**src/rtl/fp_issue_pkg.sv**
```systemverilog
// ----------------------------------------------------------------------------
// fp_issue_pkg
// Shared constants and types for the FP issue controller:
//   - FP ALU control codes
//   - COP1 opcode / fmt / funct field encodings
//   - controller state enum and latency-class enum
//   - max4() helper used to size the latency counter
// ----------------------------------------------------------------------------
package fp_issue_pkg;

   // FP ALU control codes. Bit 3 makes the ALU update its condition flag.
   localparam logic [3:0] ALU_ADD = 4'b0000;
   localparam logic [3:0] ALU_SUB = 4'b0100;
   localparam logic [3:0] ALU_MUL = 4'b0001;
   localparam logic [3:0] ALU_DIV = 4'b0011;
   localparam logic [3:0] ALU_CEQ = 4'b1010;
   localparam logic [3:0] ALU_CLT = 4'b1000;
   localparam logic [3:0] ALU_CLE = 4'b1100;

   localparam logic [5:0] OP_COP1 = 6'b010001;

   localparam logic [4:0] FMT_S   = 5'b10000;
   localparam logic [4:0] FMT_D   = 5'b10001;
   localparam logic [4:0] FMT_BC1 = 5'b01000;

   localparam logic [5:0] FN_ADD = 6'b000000;
   localparam logic [5:0] FN_SUB = 6'b000001;
   localparam logic [5:0] FN_MUL = 6'b000010;
   localparam logic [5:0] FN_DIV = 6'b000011;
   localparam logic [5:0] FN_CEQ = 6'b110010;
   localparam logic [5:0] FN_CLT = 6'b111100;
   localparam logic [5:0] FN_CLE = 6'b111110;

   typedef enum logic [1:0] {IDLE, EXEC, WB} state_e;

   typedef enum logic [1:0] {LAT_ADDSUB, LAT_MUL, LAT_DIV, LAT_CMP} lat_sel_e;

   function automatic int max4(input int a, input int b, input int c, input int d);
      int m;
      m = a;
      if (b > m) m = b;
      if (c > m) m = c;
      if (d > m) m = d;
      return m;
   endfunction

endpackage

```
**src/rtl/fp_issue_decode.sv**
```systemverilog
// ----------------------------------------------------------------------------
// fp_issue_decode
// Purely combinational COP1 decoder.
// Ports:
//   i_instr      in  32  MIPS instruction word
//   o_is_cop1    out 1   opcode is COP1
//   o_is_bc1     out 1   COP1 branch-on-condition (BC1T/BC1F)
//   o_legal      out 1   supported arithmetic / compare instruction
//   o_is_cmp     out 1   instruction is a compare
//   o_is_double  out 1   double-precision format
//   o_alu_ctrl   out 4   FP ALU control code for the operation
//   o_lat_sel    out 2   latency class of the operation
// ----------------------------------------------------------------------------
module fp_issue_decode
   import fp_issue_pkg::*;
(
   input  logic [31:0] i_instr,
   output logic        o_is_cop1,
   output logic        o_is_bc1,
   output logic        o_legal,
   output logic        o_is_cmp,
   output logic        o_is_double,
   output logic [3:0]  o_alu_ctrl,
   output lat_sel_e    o_lat_sel
);

   logic [4:0] w_fmt;
   logic [5:0] w_funct;
   logic       w_is_s;
   logic       w_is_d;
   logic       w_known;
   logic       w_addsub;
   logic       w_regs_even;

   assign w_fmt       = i_instr[25:21];
   assign w_funct     = i_instr[5:0];
   assign w_is_s      = (w_fmt == FMT_S);
   assign w_is_d      = (w_fmt == FMT_D);
   // Doubles occupy an even/odd register pair, so every operand must be even.
   assign w_regs_even = ~(i_instr[16] | i_instr[11] | i_instr[6]);

   always_comb begin
      o_alu_ctrl = ALU_ADD;
      o_lat_sel  = LAT_ADDSUB;
      o_is_cmp   = 1'b0;
      w_known    = 1'b1;
      w_addsub   = 1'b0;
      case (w_funct)
         FN_ADD: begin o_alu_ctrl = ALU_ADD; w_addsub = 1'b1; end
         FN_SUB: begin o_alu_ctrl = ALU_SUB; w_addsub = 1'b1; end
         FN_MUL: begin o_alu_ctrl = ALU_MUL; o_lat_sel = LAT_MUL; end
         FN_DIV: begin o_alu_ctrl = ALU_DIV; o_lat_sel = LAT_DIV; end
         FN_CEQ: begin o_alu_ctrl = ALU_CEQ; o_lat_sel = LAT_CMP; o_is_cmp = 1'b1; end
         FN_CLT: begin o_alu_ctrl = ALU_CLT; o_lat_sel = LAT_CMP; o_is_cmp = 1'b1; end
         FN_CLE: begin o_alu_ctrl = ALU_CLE; o_lat_sel = LAT_CMP; o_is_cmp = 1'b1; end
         default: w_known = 1'b0;
      endcase
   end

   assign o_is_cop1   = (i_instr[31:26] == OP_COP1);
   assign o_is_bc1    = o_is_cop1 & (w_fmt == FMT_BC1);
   assign o_is_double = w_is_d;
   // Double precision is only supported for add/sub.
   assign o_legal     = o_is_cop1 & w_known &
                        (w_is_s | (w_is_d & w_addsub & w_regs_even));

endmodule

```
**src/rtl/fp_issue_ctrl.sv**
```systemverilog
// ----------------------------------------------------------------------------
// fp_issue_ctrl
// Multi-cycle issue controller between decode and the FP ALU / register file.
// Accepts a COP1 instruction in IDLE, holds the ALU control for the
// operation's latency, then issues write enables (arith) or the condition
// update (compare). BC1 branches resolve combinationally in IDLE.
// Ports:
//   clk, rst_n           clock, asynchronous active-low reset
//   i_instr_valid        instruction word is valid
//   i_instr[31:0]        MIPS instruction word
//   i_fp_cond            FP condition flag from the ALU
//   o_instr_ready        high exactly in IDLE
//   o_fp_stall           valid & ~ready
//   o_alu_ctrl[3:0]      FP ALU control code
//   o_is_double          double-precision select
//   o_fs/ft/fd_addr[4:0] latched register numbers
//   o_fp_wen_0/1         write enables for fd / fd+1
//   o_br_taken           BC1T/BC1F taken
//   o_illegal            one-cycle pulse after consuming an unsupported COP1 op
// ----------------------------------------------------------------------------
module fp_issue_ctrl
   import fp_issue_pkg::*;
#(
   parameter int ADDSUB_LAT = 1,
   parameter int MUL_LAT    = 3,
   parameter int DIV_LAT    = 8,
   parameter int CMP_LAT    = 1
)(
   input  logic        clk,
   input  logic        rst_n,
   input  logic        i_instr_valid,
   input  logic [31:0] i_instr,
   input  logic        i_fp_cond,
   output logic        o_instr_ready,
   output logic        o_fp_stall,
   output logic [3:0]  o_alu_ctrl,
   output logic        o_is_double,
   output logic [4:0]  o_fs_addr,
   output logic [4:0]  o_ft_addr,
   output logic [4:0]  o_fd_addr,
   output logic        o_fp_wen_0,
   output logic        o_fp_wen_1,
   output logic        o_br_taken,
   output logic        o_illegal
);

   localparam int MAX_LAT = max4(ADDSUB_LAT, MUL_LAT, DIV_LAT, CMP_LAT);
   localparam int CW      = $clog2(MAX_LAT) + 1;

   state_e     r_state, w_state_next;
   logic [CW-1:0] r_cnt, w_cnt_next, w_lat;
   logic [3:0] r_op;
   logic       r_dbl, r_cmp, r_illegal;
   logic [4:0] r_fs, r_ft, r_fd;

   logic       w_dec_cop1, w_dec_bc1, w_dec_legal, w_dec_cmp, w_dec_dbl;
   logic [3:0] w_dec_op;
   lat_sel_e   w_dec_lat;
   logic       w_accept, w_start, w_illegal_next;

   fp_issue_decode u_decode (
      .i_instr     (i_instr),
      .o_is_cop1   (w_dec_cop1),
      .o_is_bc1    (w_dec_bc1),
      .o_legal     (w_dec_legal),
      .o_is_cmp    (w_dec_cmp),
      .o_is_double (w_dec_dbl),
      .o_alu_ctrl  (w_dec_op),
      .o_lat_sel   (w_dec_lat)
   );

   always_comb begin
      w_lat = CW'(ADDSUB_LAT);
      case (w_dec_lat)
         LAT_ADDSUB: w_lat = CW'(ADDSUB_LAT);
         LAT_MUL:    w_lat = CW'(MUL_LAT);
         LAT_DIV:    w_lat = CW'(DIV_LAT);
         LAT_CMP:    w_lat = CW'(CMP_LAT);
         default:    w_lat = CW'(ADDSUB_LAT);
      endcase
   end

   // Any COP1 word presented in IDLE is consumed; only legal ones start work.
   assign w_accept       = i_instr_valid & w_dec_cop1 & (r_state == IDLE);
   assign w_start        = w_accept & w_dec_legal;
   assign w_illegal_next = w_accept & ~w_dec_legal & ~w_dec_bc1;

   always_ff @(posedge clk or negedge rst_n) begin
      if (!rst_n) begin
         r_state   <= IDLE;
         r_cnt     <= '0;
         r_op      <= ALU_ADD;
         r_dbl     <= 1'b0;
         r_cmp     <= 1'b0;
         r_fs      <= '0;
         r_ft      <= '0;
         r_fd      <= '0;
         r_illegal <= 1'b0;
      end else begin
         r_state   <= w_state_next;
         r_cnt     <= w_cnt_next;
         r_illegal <= w_illegal_next;
         if (w_start) begin
            r_op  <= w_dec_op;
            r_dbl <= w_dec_dbl;
            r_cmp <= w_dec_cmp;
            r_fs  <= i_instr[15:11];
            r_ft  <= i_instr[20:16];
            r_fd  <= i_instr[10:6];
         end
      end
   end

   always_comb begin
      w_state_next  = r_state;
      w_cnt_next    = r_cnt;
      o_instr_ready = 1'b0;
      o_alu_ctrl    = ALU_ADD;
      o_is_double   = 1'b0;
      o_fp_wen_0    = 1'b0;
      o_fp_wen_1    = 1'b0;
      o_br_taken    = 1'b0;
      case (r_state)
         IDLE: begin
            o_instr_ready = 1'b1;
            o_br_taken    = i_instr_valid & w_dec_bc1 &
                            (i_instr[16] ? i_fp_cond : ~i_fp_cond);
            if (w_start) begin
               w_cnt_next   = w_lat - CW'(1);
               w_state_next = (w_lat > CW'(1)) ? EXEC : WB;
            end
         end
         EXEC: begin
            // Compares must not touch the condition flag before WB.
            o_alu_ctrl  = r_cmp ? ALU_ADD : r_op;
            o_is_double = r_dbl;
            w_cnt_next  = r_cnt - CW'(1);
            // The decremented count reaching zero means this is the last EXEC cycle.
            if (r_cnt <= CW'(1)) w_state_next = WB;
         end
         WB: begin
            o_alu_ctrl   = r_op;
            o_is_double  = r_dbl;
            o_fp_wen_0   = ~r_cmp;
            o_fp_wen_1   = ~r_cmp & r_dbl;
            w_state_next = IDLE;
         end
         default: w_state_next = IDLE;
      endcase
   end

   assign o_fp_stall = i_instr_valid & ~o_instr_ready;
   assign o_fs_addr  = r_fs;
   assign o_ft_addr  = r_ft;
   assign o_fd_addr  = r_fd;
   assign o_illegal  = r_illegal;

endmodule

```
**config.mk**
```make
export PLATFORM = ihp-sg13g2
export DESIGN_NAME = fp_issue_ctrl
export DESIGN_NICKNAME = d
export VERILOG_FILES = /design/src/rtl/fp_issue_pkg.sv /design/src/rtl/fp_issue_decode.sv /design/src/rtl/fp_issue_ctrl.sv
export SDC_FILE = /design/constraint.sdc
export NUM_CORES = 1
export LEC_CHECK = 0
export BUFFER_PORTS_ARGS = -buffer_cell sg13g2_buf_2
export CAP_MARGIN = 10
export CORE_MARGIN = 35
export CORE_UTILIZATION = 50
export DETAILED_ROUTE_END_ITERATION = 6
export GPL_ROUTABILITY_DRIVEN = 0
export PLACE_DENSITY = 0.93
export SYNTH_ARGS = -nofsm -noshare
export SYNTH_HDL_FRONTEND = slang
export SYNTH_HIERARCHICAL = 1
export SYNTH_SLANG_ARGS = --single-unit
```
**constraint.sdc**
```tcl
create_clock -name clk -period 2.8 [get_ports clk]
set_input_delay 0.42 -clock clk [delete_from_list [all_inputs] [get_ports clk]]
set_output_delay 0.42 -clock clk [all_outputs]
set_load 0.03 [all_outputs]
```
# == Yosys cells after proc, flatten, opt, wreduce, memory -nomap -nowiden ==
# Index checks and enable logic that the tools add are counted.
# totals
elab_cells,84
out_inout_bits,26
reg_bits,28
in_bits,36
# classes
mux,20
add_sub_neg,2
eq_ne,17
n_lt_le_gt_ge,2
n_bitwise,23
n_reduce_logical,11
# ops
op,n
one-hot mux 4 bit (6 select lines),1
"equality test 6 bit, second input constant",3
one-hot mux 4 bit (2 select lines),2
bitwise AND 1 bit,14
"equality test 6 x 2 -> 1 bit, second input constant",2
one-hot mux 4 bit (3 select lines),1
"equality test 5 bit, second input constant",2
two-way mux 1 bit,9
two-way mux 4 bit,2
"subtractor 4 x 1 -> 4 bit, second input constant",2
OR reduction 7 bit,1
"equality test 2 bit, second input constant",3
"equality test 6 x 1 -> 1 bit, second input constant",1
"equality test 6 x 5 -> 1 bit, second input constant",1
zero test 6 bit,1
two-way mux 2 bit,3
NOT 1 bit,6
one-hot mux 2 bit (3 select lines),1
OR reduction 2 bit,3
"equality test 5 x 4 -> 1 bit, second input constant",1
"equality test 2 x 1 -> 1 bit, second input constant",2
"> comparator 4 x 1 -> 1 bit, second input constant",1
"<= comparator 4 x 1 -> 1 bit, second input constant",1
zero test 2 bit,2
6 further kinds,10

# == Longest topological paths before layout ==
# Gate-level depths: netlist of run 1.
# depth
word_depth,10
depth_mapped,9
ltp_nobuf,8

# == Hierarchy ==
# The synthesis of run 1 kept the hierarchy.
# modules_own_cells
module,cells_per_inst,area_per_inst_um2,seq_area_each_um2,instances
fp_issue_ctrl,104,2275.1,1371.7,1
fp_issue_decode,33,337.5,0.0,1

# == Worst setup path before layout of run 1 ==
# OpenSTA, ideal clock, no wires.
# synth_timing
path_kind,in2reg
from,input i_instr[0]
to,"register r_fs[0], in the netlist o_fs_addr[0]"
required_time_ns,2.678
stages,8
setup_time_ns,0.122
path_buffers,1
setup_slack_ns,1.099
arrival_time_ns,1.579
cell_sequence,nand3b_1 > nand2b_1 > o21ai_1 > and3_1 > nand3_1 > nor3_2 > buf_8 > mux2_1
# synth_via
elab_chain_len,8
elab_cells_between_ends,17
classes_between,eq/ne (6); mux (2); bitwise (6); reduce/logical (3)
# synth_rtl
element,line,rtl
"start, declared",fp_issue_ctrl.sv:32,"input logic [31:0] i_instr,"
equality test 6 x 1 -> 1 bit / zero test 6 bit (equally long branches),fp_issue_decode.sv:48,case (w_funct)
OR reduction 2 bit (no line),-,
two-way mux 1 bit,fp_issue_decode.sv:48,
bitwise AND 1 bit (2 in series),fp_issue_decode.sv:65,(w_is_s | (w_is_d & w_addsub & w_regs_even));
OR 1 bit,fp_issue_decode.sv:65,
bitwise AND 1 bit *,fp_issue_decode.sv:64,assign o_legal = o_is_cop1 & w_known &
named net w_dec_legal,fp_issue_ctrl.sv:56,"logic w_dec_cop1, w_dec_bc1, w_dec_legal, w_dec_cmp, w_dec_dbl;"
bitwise AND 1 bit *,fp_issue_ctrl.sv:85,assign w_start = w_accept & w_dec_legal;
"end signal, assigned",fp_issue_ctrl.sv:107,r_fs <= i_instr[15:11];
"end, declared",fp_issue_ctrl.sv:54,"logic [4:0] r_fs, r_ft, r_fd;"
# The timed path passes the listed nets; every way through them passes the cells marked *.
# A chain may end at the register's enable or synchronous reset.

# == Worst setup path in the final report of run 1 ==
# layout_timing
from,input i_instr[0]
to,"register r_fd[4], in the netlist o_fd_addr[4]"
# layout_via
elab_chain_len,8
elab_cells_between_ends,17
classes_between,eq/ne (6); mux (2); bitwise (6); reduce/logical (3)
# layout_rtl
element,line,rtl
equality test 6 x 1 -> 1 bit / zero test 6 bit (equally long branches),fp_issue_decode.sv:48,
OR reduction 2 bit (no line),-,
two-way mux 1 bit,fp_issue_decode.sv:48,
bitwise AND 1 bit (2 in series),fp_issue_decode.sv:65,
OR 1 bit,fp_issue_decode.sv:65,
bitwise AND 1 bit *,fp_issue_decode.sv:64,
named net w_dec_legal,fp_issue_ctrl.sv:56,
bitwise AND 1 bit *,fp_issue_ctrl.sv:85,
"end signal, assigned",fp_issue_ctrl.sv:109,r_fd <= i_instr[10:6];
"end, declared",fp_issue_ctrl.sv:54,
# Marks and branches as above.

==> flow_summary.ini, run 1 <==
[clock_tree]
htree_levels = 2
cts_made_buffers = 5
cts_sinks = 28
post-cts-setup-buffers = 0
cts_resized = 0
clk_latency_ns = 0.19
ctsHoldBuffers = 0
cts.clk_slew.worst_paths_ns = 0.05
root_buffer = buf_4
cts_buffer_depth = 2
cts_tree = built

[critical_path]
worst-path-buf-inv = 2
worstRegToRegCells = 4
critical_path_required_ns = 2.88
crit_path_top_delay_cell = nor3_2
crit_path_max_fanout = 8
crit_cells = 9
critPathLaunchType = primary input
crit_path_cell_trace = buf_2, nand3b_1, nand2b_1, o21ai_1, and3_1, nand3_1, nor3_2, buf_1, mux2_1
cpPeakStageDelay_ns = 0.31
path_class = primary input to flip-flop
endpoint_kind = flip-flop
worstPathArrival_ns = 2.01
path_delay_family = simple AND/OR/NAND/NOR gates

[outcome]
outcome = finished clean

[cells_and_area]
layout-drive-gt1-share_pct = 34.8
final_area_sq_um = 3240
num-nets-final = 245
area_delta_synth_final_pct = 23.8
final_cell_mix = buf_2 (61), dfrbpq_1 (28), mux2_1 (19), nor2_1 (13), o21ai_1 (11)
fin_cells = 207
antennaDiodeCount = 0
final_common_cell = buf_2
fin_util_pct = 66.0

[route]
initialDrtViolationCount = 61
ant_nets = 0
drtPass1Iterations = 4
vias = 1160
drc = 0
routed_wl_um = 6230
vias_per_cell = 5.60
avgRoutedWirePerCell_um = 30.1

[placement]
io_buffers = 61
dp_hpwl_um = 5430
dp_slack_ns = 0.680
placed_area_sq_um = 3160
place_inst = 202

[timing]
fin_ws_ns = 0.869
max_slew_margin_pct = 87.3
post-route-period-util_pct = 69.0
setup_tns_ns = 0
worst_slew_pin_slew_ns = 0.319
fmax_mhz = 518
fin_skew_ns = 0.00342
setup_viol = 0
drv_fanout = 0
period_minus_slack_ns = 1.93
hold_violations = 0
hold_slack_ns = 0.320
rsz0062_at_grt = no
finalMaxSlewViolations = 0

[die]
fp.dieH_um = 142
rows = 18
initial_core_util_pct = 53.3
dieArea_sq_um = 20200
tap_cells = 0
coreArea_sq_um = 4900
pin_count = 62
die_x_um = 142

[power]
ir_worst_vdd_v = 0.00159
total_power_mw = 0.715
p_leak_nw = 124
p_per_area_nw_per_um2 = 221

[hold_path]
hold_class = flip-flop to flip-flop
holdPathStages = 1

[grt]
grt_pass1_vias = 1279
overflow = 0
grt_max_degree = 9
track_usage_pct = 4.24
antenna_found_initial = 0
grt_pass1_wl_um = 9200

[yosys]
synth-seq-area-share_pct = 52.5
yosysTopAreaCellShare_pct = 52.5
syn-num-nets = 173
synth_warnings = 4
syn_inst = 137
synth-seq-cells = 28
synth_cell_types = 27
syn_area_sq_um = 2610
yosysTopAreaCell = dfrbpq_1
synth.avg_cell_area_sq_um = 19.1
synth_area_leaders = dfrbpq_1 (53%), mux2_1 (13%), o21ai_1 (3.8%)

[job]
maxCapViolations = 0
-- cell usage after synthesis, drive strengths merged --
cell type / count
a21o: 2
a21oi: 4
a22oi: 3
and2: 8
and3: 2
and4: 1
buf: 5
dfrbpq: 28
inv: 7
mux2: 21
nand2: 4
nand2b: 8
nand3: 3
nand3b: 1
nor2: 13
nor2b: 1
nor3: 5
nor4: 7
o21ai: 11
or3: 1
xnor2: 1
xor2: 1
-- worst reg2reg max path, delay by kind of cell, from the launching register on --
kind | cells | stage delay [ns]
buf+inv | 2 | 0.44
simple gates | 1 | 0.29
flops | 1 | 0.22
mux | 1 | 0.22
-- report_power, final --
| part | switching (mW) | internal [mW] | total [mW] |
|---|---|---|---|
| registers | 0.0000108 | 0.536 | 0.536 |
| logic | 0.0170 | 0.0182 | 0.0353 |
| clock network | 0.0771 | 0.0660 | 0.143 |
| total | 0.0942 | 0.621 | 0.715 |
-- cell type report --
| cell class | count | area, sq um |
|---|---|---|
| fillers | 242 | 1660 |
| flip-flops and latches | 28 | 1370 |
| multi-input cells | 97 | 1130 |
| repair buffers | 70 | 619 |
| clock buffers | 5 | 72.6 |
| inverters | 7 | 38.1 |
-- state kept, by name, indices dropped and copies added (netlist names) --
register,flops
r_state,2
o_fs_addr,5
r_dbl,1
o_illegal,1
o_fd_addr,5
r_cmp,1
r_cnt,4
o_ft_addr,5
r_op,4
-- per-layer routing --
| metal | up-vias | routed length, um | GRT usage (%) |
|---|---|---|---|
| Metal1 | 646 | - | - |
| Metal4 | 0 | 26 | 0 |
| Metal5 | - | 0 | 0 |
| Metal3 | 4 | 3210 | 7.73 |
| Metal2 | 510 | 2990 | 9.37 |
-- cells by family after synthesis --
kind of cell    count (synthesis)  share of synthesized area [%]
mux                            21                           14.7
xor+xnor                        2                           1.11
compound gates                 20                           7.63
buf+inv                        12                           4.10
simple gates                   54                           19.9
flops                          28                           52.5
-- worst paths after layout --
check / start / end / slack [ns]
worst max-delay path: i_instr[0] / o_fd_addr[4] / 0.87
worst max register to register: r_state[0] / o_fd_addr[4] / 1.52
max in group asynchronous: rst_n / o_fd_addr[0] / 1.74
worst min-delay path: o_fd_addr[0] / o_fd_addr[0] / 0.32
min in group asynchronous: rst_n / o_ft_addr[1] / 0.42
worst min register to register: o_fd_addr[0] / o_fd_addr[0] / 0.32
Note: power is estimated with default switching activity, not from simulation.
==> inputs of run 2 (changes only) <==
--- a/config.mk
+++ b/config.mk
@@ -8,10 +8,10 @@
 export BUFFER_PORTS_ARGS = -buffer_cell sg13g2_buf_2
 export CAP_MARGIN = 10
 export CORE_MARGIN = 35
-export CORE_UTILIZATION = 50
+export CORE_UTILIZATION = 45
 export DETAILED_ROUTE_END_ITERATION = 6
 export GPL_ROUTABILITY_DRIVEN = 0
-export PLACE_DENSITY = 0.93
+export PLACE_DENSITY = 0.88
 export SYNTH_ARGS = -nofsm -noshare
 export SYNTH_HDL_FRONTEND = slang
 export SYNTH_HIERARCHICAL = 1
==> constraint.sdc (replaced) <==
create_clock -name clk -period 1.7 [get_ports clk]
set_input_delay 0.255 -clock clk [delete_from_list [all_inputs] [get_ports clk]]
set_output_delay 0.255 -clock clk [all_outputs]
set_load 0.03 [all_outputs]
==> run 2 against run 1 <==
Compared with the run above: register-to-register slack got worse by 0.88 ns; wire length decreased by 1.8%; final area increased by 0.90%; sequential power increased by 65%; clock skew decreased by 0.0014 ns; non-clock buffer count increased by 4; global-route usage decreased by 0.47 points; worst hold slack got worse by 0.084 ns; count of clock-buffer cells in the layout unchanged; critical path type unchanged; critical endpoint is now o_fd_addr[3]; largest cell class unchanged; highest routed layer unchanged.
==> flow_summary.ini, run 2 (synthesized netlist as in run 1, its figures left out) <==
[critical_path]
critPathLaunchType = primary input
worstPathArrival_ns = 1.45
cpPeakStageDelay_ns = 0.22
crit_path_max_fanout = 8
crit_path_top_delay_cell = buf_1
crit_path_cell_trace = buf_2, nor4_1, o21ai_1, o21ai_1, and3_1, nand3_1, nor3_2, buf_1, mux2_1
path_class = primary input to flip-flop
worst-path-buf-inv = 2
endpoint_kind = flip-flop
cpMostUsedCell = o21ai_1
critPathLaunch = i_instr[1]
reg2reg_from = r_state[1]
critical_path_required_ns = 1.78
path_delay_family = simple AND/OR/NAND/NOR gates

[clock_tree]
htree_levels = 2
post-cts-setup-buffers = 0
cts_sinks = 28
cts.clk_slew.worst_paths_ns = 0.04
cts_buffer_depth = 2
cts_resized = 0
cts_made_buffers = 5
root_buffer = buf_4
cts_tree = built
clk_latency_ns = 0.19
ctsHoldBuffers = 0

[outcome]
outcome = finished clean

[cells_and_area]
fin_cells = 211
final_cell_mix = buf_2 (61), dfrbpq_1 (28), mux2_1 (19), nor2_1 (13), buf_1 (13)
num-nets-final = 249
area_delta_synth_final_pct = 24.9
final_area_sq_um = 3260
antennaDiodeCount = 0
num-fill-cells = 285
final_common_cell = buf_2
layout-drive-gt1-share_pct = 34.1

[timing]
hold_slack_ns = 0.236
max_slew_margin_pct = 91.5
setup_viol = 0
hold_violations = 0
fmax_mhz = 727
setup_tns_ns = 0
rsz0062_at_grt = no
worst_slew_pin_slew_ns = 0.214
fin_ws_ns = 0.324
drv_fanout = 0
period_minus_slack_ns = 1.38
fin_skew_ns = 0.00205
finalMaxSlewViolations = 0
post-route-period-util_pct = 80.9

[grt]
grt_pass1_wl_um = 8740
grt_max_degree = 9
antenna_found_initial = 0
grt_pass1_vias = 1193
track_usage_pct = 3.76
overflow = 0

[route]
wl_metal3_um = 3420
vias = 1146
routed_wl_um = 6120
avgRoutedWirePerCell_um = 29.0
drc = 0
metal2_length_um = 2660
route.metal4.wl_um = 42
ant_nets = 0
vias_per_cell = 5.43
top_layer = Metal4
initialDrtViolationCount = 39
drtPass1Iterations = 4

[hold_path]
hold_class = primary input to flip-flop
min_from = i_instr_valid

[die]
rows = 19
fp.dieH_um = 146
die_x_um = 146
tap_cells = 0
pin_count = 62
coreArea_sq_um = 5450
initial_core_util_pct = 48.0
dieArea_sq_um = 21400

[power]
p_per_area_nw_per_um2 = 359
p_leak_nw = 156
ir_worst_vdd_v = 0.00218

[job]
maxCapViolations = 0

[placement]
dp_hpwl_um = 5450
placed_area_sq_um = 3190
dp_slack_ns = 0.115
place_inst = 206
io_buffers = 61
==> run 2: path summary, 6_finish.rpt <==
kind / endpoint / slack (ns) / cells past startpoint
setup / recovery: o_fd_addr[3] / 0.32 / 9
hold / removal: o_illegal / 0.24 / 3
setup reg to reg: o_fd_addr[3] / 0.64 / 4
hold reg to reg: r_state[1] / 0.29 / 1
max in group asynchronous: o_fd_addr[3] / 1.00 / 3
min in group asynchronous: o_ft_addr[0] / 0.27 / 1
==> run 2: stage by stage <==
step	util [%]	total power, mW
after CTS	59.9	1.18
after global placement	58.6	0.953
after detailed placement	58.6	0.955
after floorplan	-	0.911
final	59.9	1.17
after global routing	59.9	1.21
==> run 2: cell type report <==
cell class	count	area (sq um)	area share, %
sequential	28	1370	42.0
multi-input combinational	97	1130	34.7
timing repair buffer	74	648	19.8
clock buffer	5	72.6	2.22
inverter	7	38.1	1.17
==> run 2: per-layer routing <==
metal / global-route usage [%] / up-vias
Metal1: - / 653
Metal2: 7.17 / 485
Metal3: 7.78 / 8
Metal4: 0 / 0
Metal5: 0 / -
==> run 2: worst reg2reg max path: stages, from the launching register on <==
cell,delay [ns]
dfrbpq_1,0.20
buf_1,0.16
nor3_2,0.16
buf_1,0.22
mux2_1,0.20
==> run 2: power by group <==
part | total (mW) | switching (mW) | internal [mW]
Sequential | 0.884 | 0.0000197 | 0.884
Combinational | 0.0592 | 0.0289 | 0.0303
Clock | 0.229 | 0.120 | 0.109
Total | 1.17 | 0.149 | 1.02
==> inputs of run 3 (changes only) <==
==> constraint.sdc (replaced) <==
create_clock -name clk -period 1.1 [get_ports clk]
set_input_delay 0.165 -clock clk [delete_from_list [all_inputs] [get_ports clk]]
set_output_delay 0.165 -clock clk [all_outputs]
set_load 0.03 [all_outputs]
==> run 3 against run 2 <==
Compared with the run above: the flow now finishes with violations (negative setup slack); critical endpoint is now o_ft_addr[4]; worst hold slack worse by 0.090 ns; die area unchanged; worst setup slack worse by 0.49 ns; total power up 59%.
==> flow_summary.ini, run 3 (synthesized netlist as in run 1, its figures left out) <==
[outcome]
outcome = complete, but fails checks
violations = negative setup slack

[cells_and_area]
final_common_cell = buf_2
final_cell_mix = buf_2 (57), buf_1 (47), dfrbpq_1 (26), mux2_1 (19)
final_area_sq_um = 3990
antennaDiodeCount = 0
fin_util_pct = 73.2
num-fill-cells = 236
area_delta_synth_final_pct = 52.6
num-nets-final = 294
fin_cells = 256
layout-drive-gt1-share_pct = 36.3

[critical_path]
critical_path_required_ns = 1.18
crit_path_max_fanout = 5
endpoint_kind = flip-flop
worstPathArrival_ns = 1.35
critPathLaunchType = primary input
worstRegToRegCells = 5
path_class = primary input to flip-flop

[power]
p_per_area_nw_per_um2 = 467
p_leak_nw = 128
ir_worst_vdd_v = 0.00309

[route]
drc = 0
route.metal4.wl_um = 201
wl_metal3_um = 3770
vias = 1391
drtPass1Iterations = 4
metal2_length_um = 3040
ant_nets = 0
routed_wl_um = 7020
avgRoutedWirePerCell_um = 27.4
vias_per_cell = 5.43
initialDrtViolationCount = 73

[timing]
setup_viol = 28
worst_slew_pin_slew_ns = 0.223
drv_fanout = 0
rsz0062_at_grt = yes
period_minus_slack_ns = 1.26
post-route-period-util_pct = 115
max_slew_margin_pct = 91.1
fin_ws_ns = -0.163
hold_violations = 0
fin_skew_ns = 0.00364
fmax_mhz = 792
finalMaxSlewViolations = 0

[grt]
overflow = 0
grt_pass1_wl_um = 9940
grt_pass1_vias = 1390
track_usage_pct = 4.25
grt_max_degree = 9
antenna_found_initial = 0

[die]
rows = 19
dieArea_sq_um = 21400
coreArea_sq_um = 5450
fp.dieH_um = 146
tap_cells = 0
initial_core_util_pct = 48.0
pin_count = 62
die_x_um = 146

[placement]
dp_hpwl_um = 5740
place_inst = 234
io_buffers = 61
placed_area_sq_um = 3490

[clock_tree]
htree_levels = 2
clk_latency_ns = 0.19
root_buffer = buf_4
cts.clk_slew.worst_paths_ns = 0.05
cts_buffer_depth = 2
cts_tree = built
cts_sinks = 28
cts_made_buffers = 5

[job]
maxCapViolations = 0

[hold_path]
hold_class = primary input to flip-flop
holdPathStages = 3
==> run 3: changes by cell type in the layout (fill, tap and decap cells not counted), sizes merged <==
cell,previous run,this run
buf,79,124
==> run 3: per-stage QoR <==
| step | setup slack, ns | power, mW | hold slack [ns] | TNS, ns |
|---|---|---|---|---|
| 2_1_floorplan | -0.344 | 1.41 | 0.253 | -7.69 |
| 3_3_place_gp | -0.282 | 1.49 | 0.307 | -6.86 |
| 3_5_place_dp | -0.320 | 1.49 | 0.307 | -7.69 |
| 4_1_cts | -0.0878 | 1.87 | 0.138 | -2.05 |
| 5_1_grt | -0.200 | 1.91 | 0.141 | -4.99 |
| 6_report | -0.163 | 1.86 | 0.146 | -3.60 |
==> run 3: worst paths after layout <==
check / slack [ns] / end / from
setup / recovery: -0.16 / o_ft_addr[4] / i_instr[4]
hold / removal: 0.15 / o_illegal / i_instr_valid
setup reg to reg: 0.16 / o_ft_addr[4] / r_state[0]
hold reg to reg: 0.32 / o_fd_addr[0] / o_fd_addr[0]
max in group asynchronous: 0.62 / o_fs_addr[3] / rst_n
min in group asynchronous: 0.18 / r_state[0] / rst_n
==> run 3: where the power goes <==
| part | total [mW] | switching, mW | internal, mW |
|---|---|---|---|
| registers | 1.37 | 0.0000288 | 1.37 |
| logic | 0.133 | 0.0526 | 0.0806 |
| clock network | 0.360 | 0.193 | 0.168 |
==> run 3: final cells by class <==
class / instances / area (sq um) / area share, %
sequential: 28 / 1380 / 34.5
multi-input combinational: 97 / 1180 / 29.5
timing repair buffer: 119 / 1320 / 33.1
inverter: 7 / 39.9 / 1.00
clock buffer: 5 / 72.6 / 1.82
==> run 3: worst max-delay path, cell delays in order <==
cell	delay, ns
buf_16	0.06
nor4_2	0.18
o21ai_1	0.11
o21ai_1	0.05
and3_1	0.14
nand3_1	0.12
nor3_2	0.14
buf_8	0.13
buf_16	0.08
mux2_2	0.17
==> run 3: what timing repair did <==
item / in CTS / in global routing
setup buffers: 14 / 7
setup endpoints to repair: 32 / 32
hold buffers: 0 / 0
gates resized for setup: 27 / 8
pin swaps: 12 / 12
==> run 3: metal layers <==
| metal | up-vias | GRT usage (%) | part of all wire [%] |
|---|---|---|---|
| Metal1 | 749 | - | - |
| Metal2 | 603 | 8.31 | 43 |
| Metal4 | 0 | 0 | 2.9 |
| Metal5 | - | 0 | 0 |
| Metal3 | 39 | 8.59 | 54 |
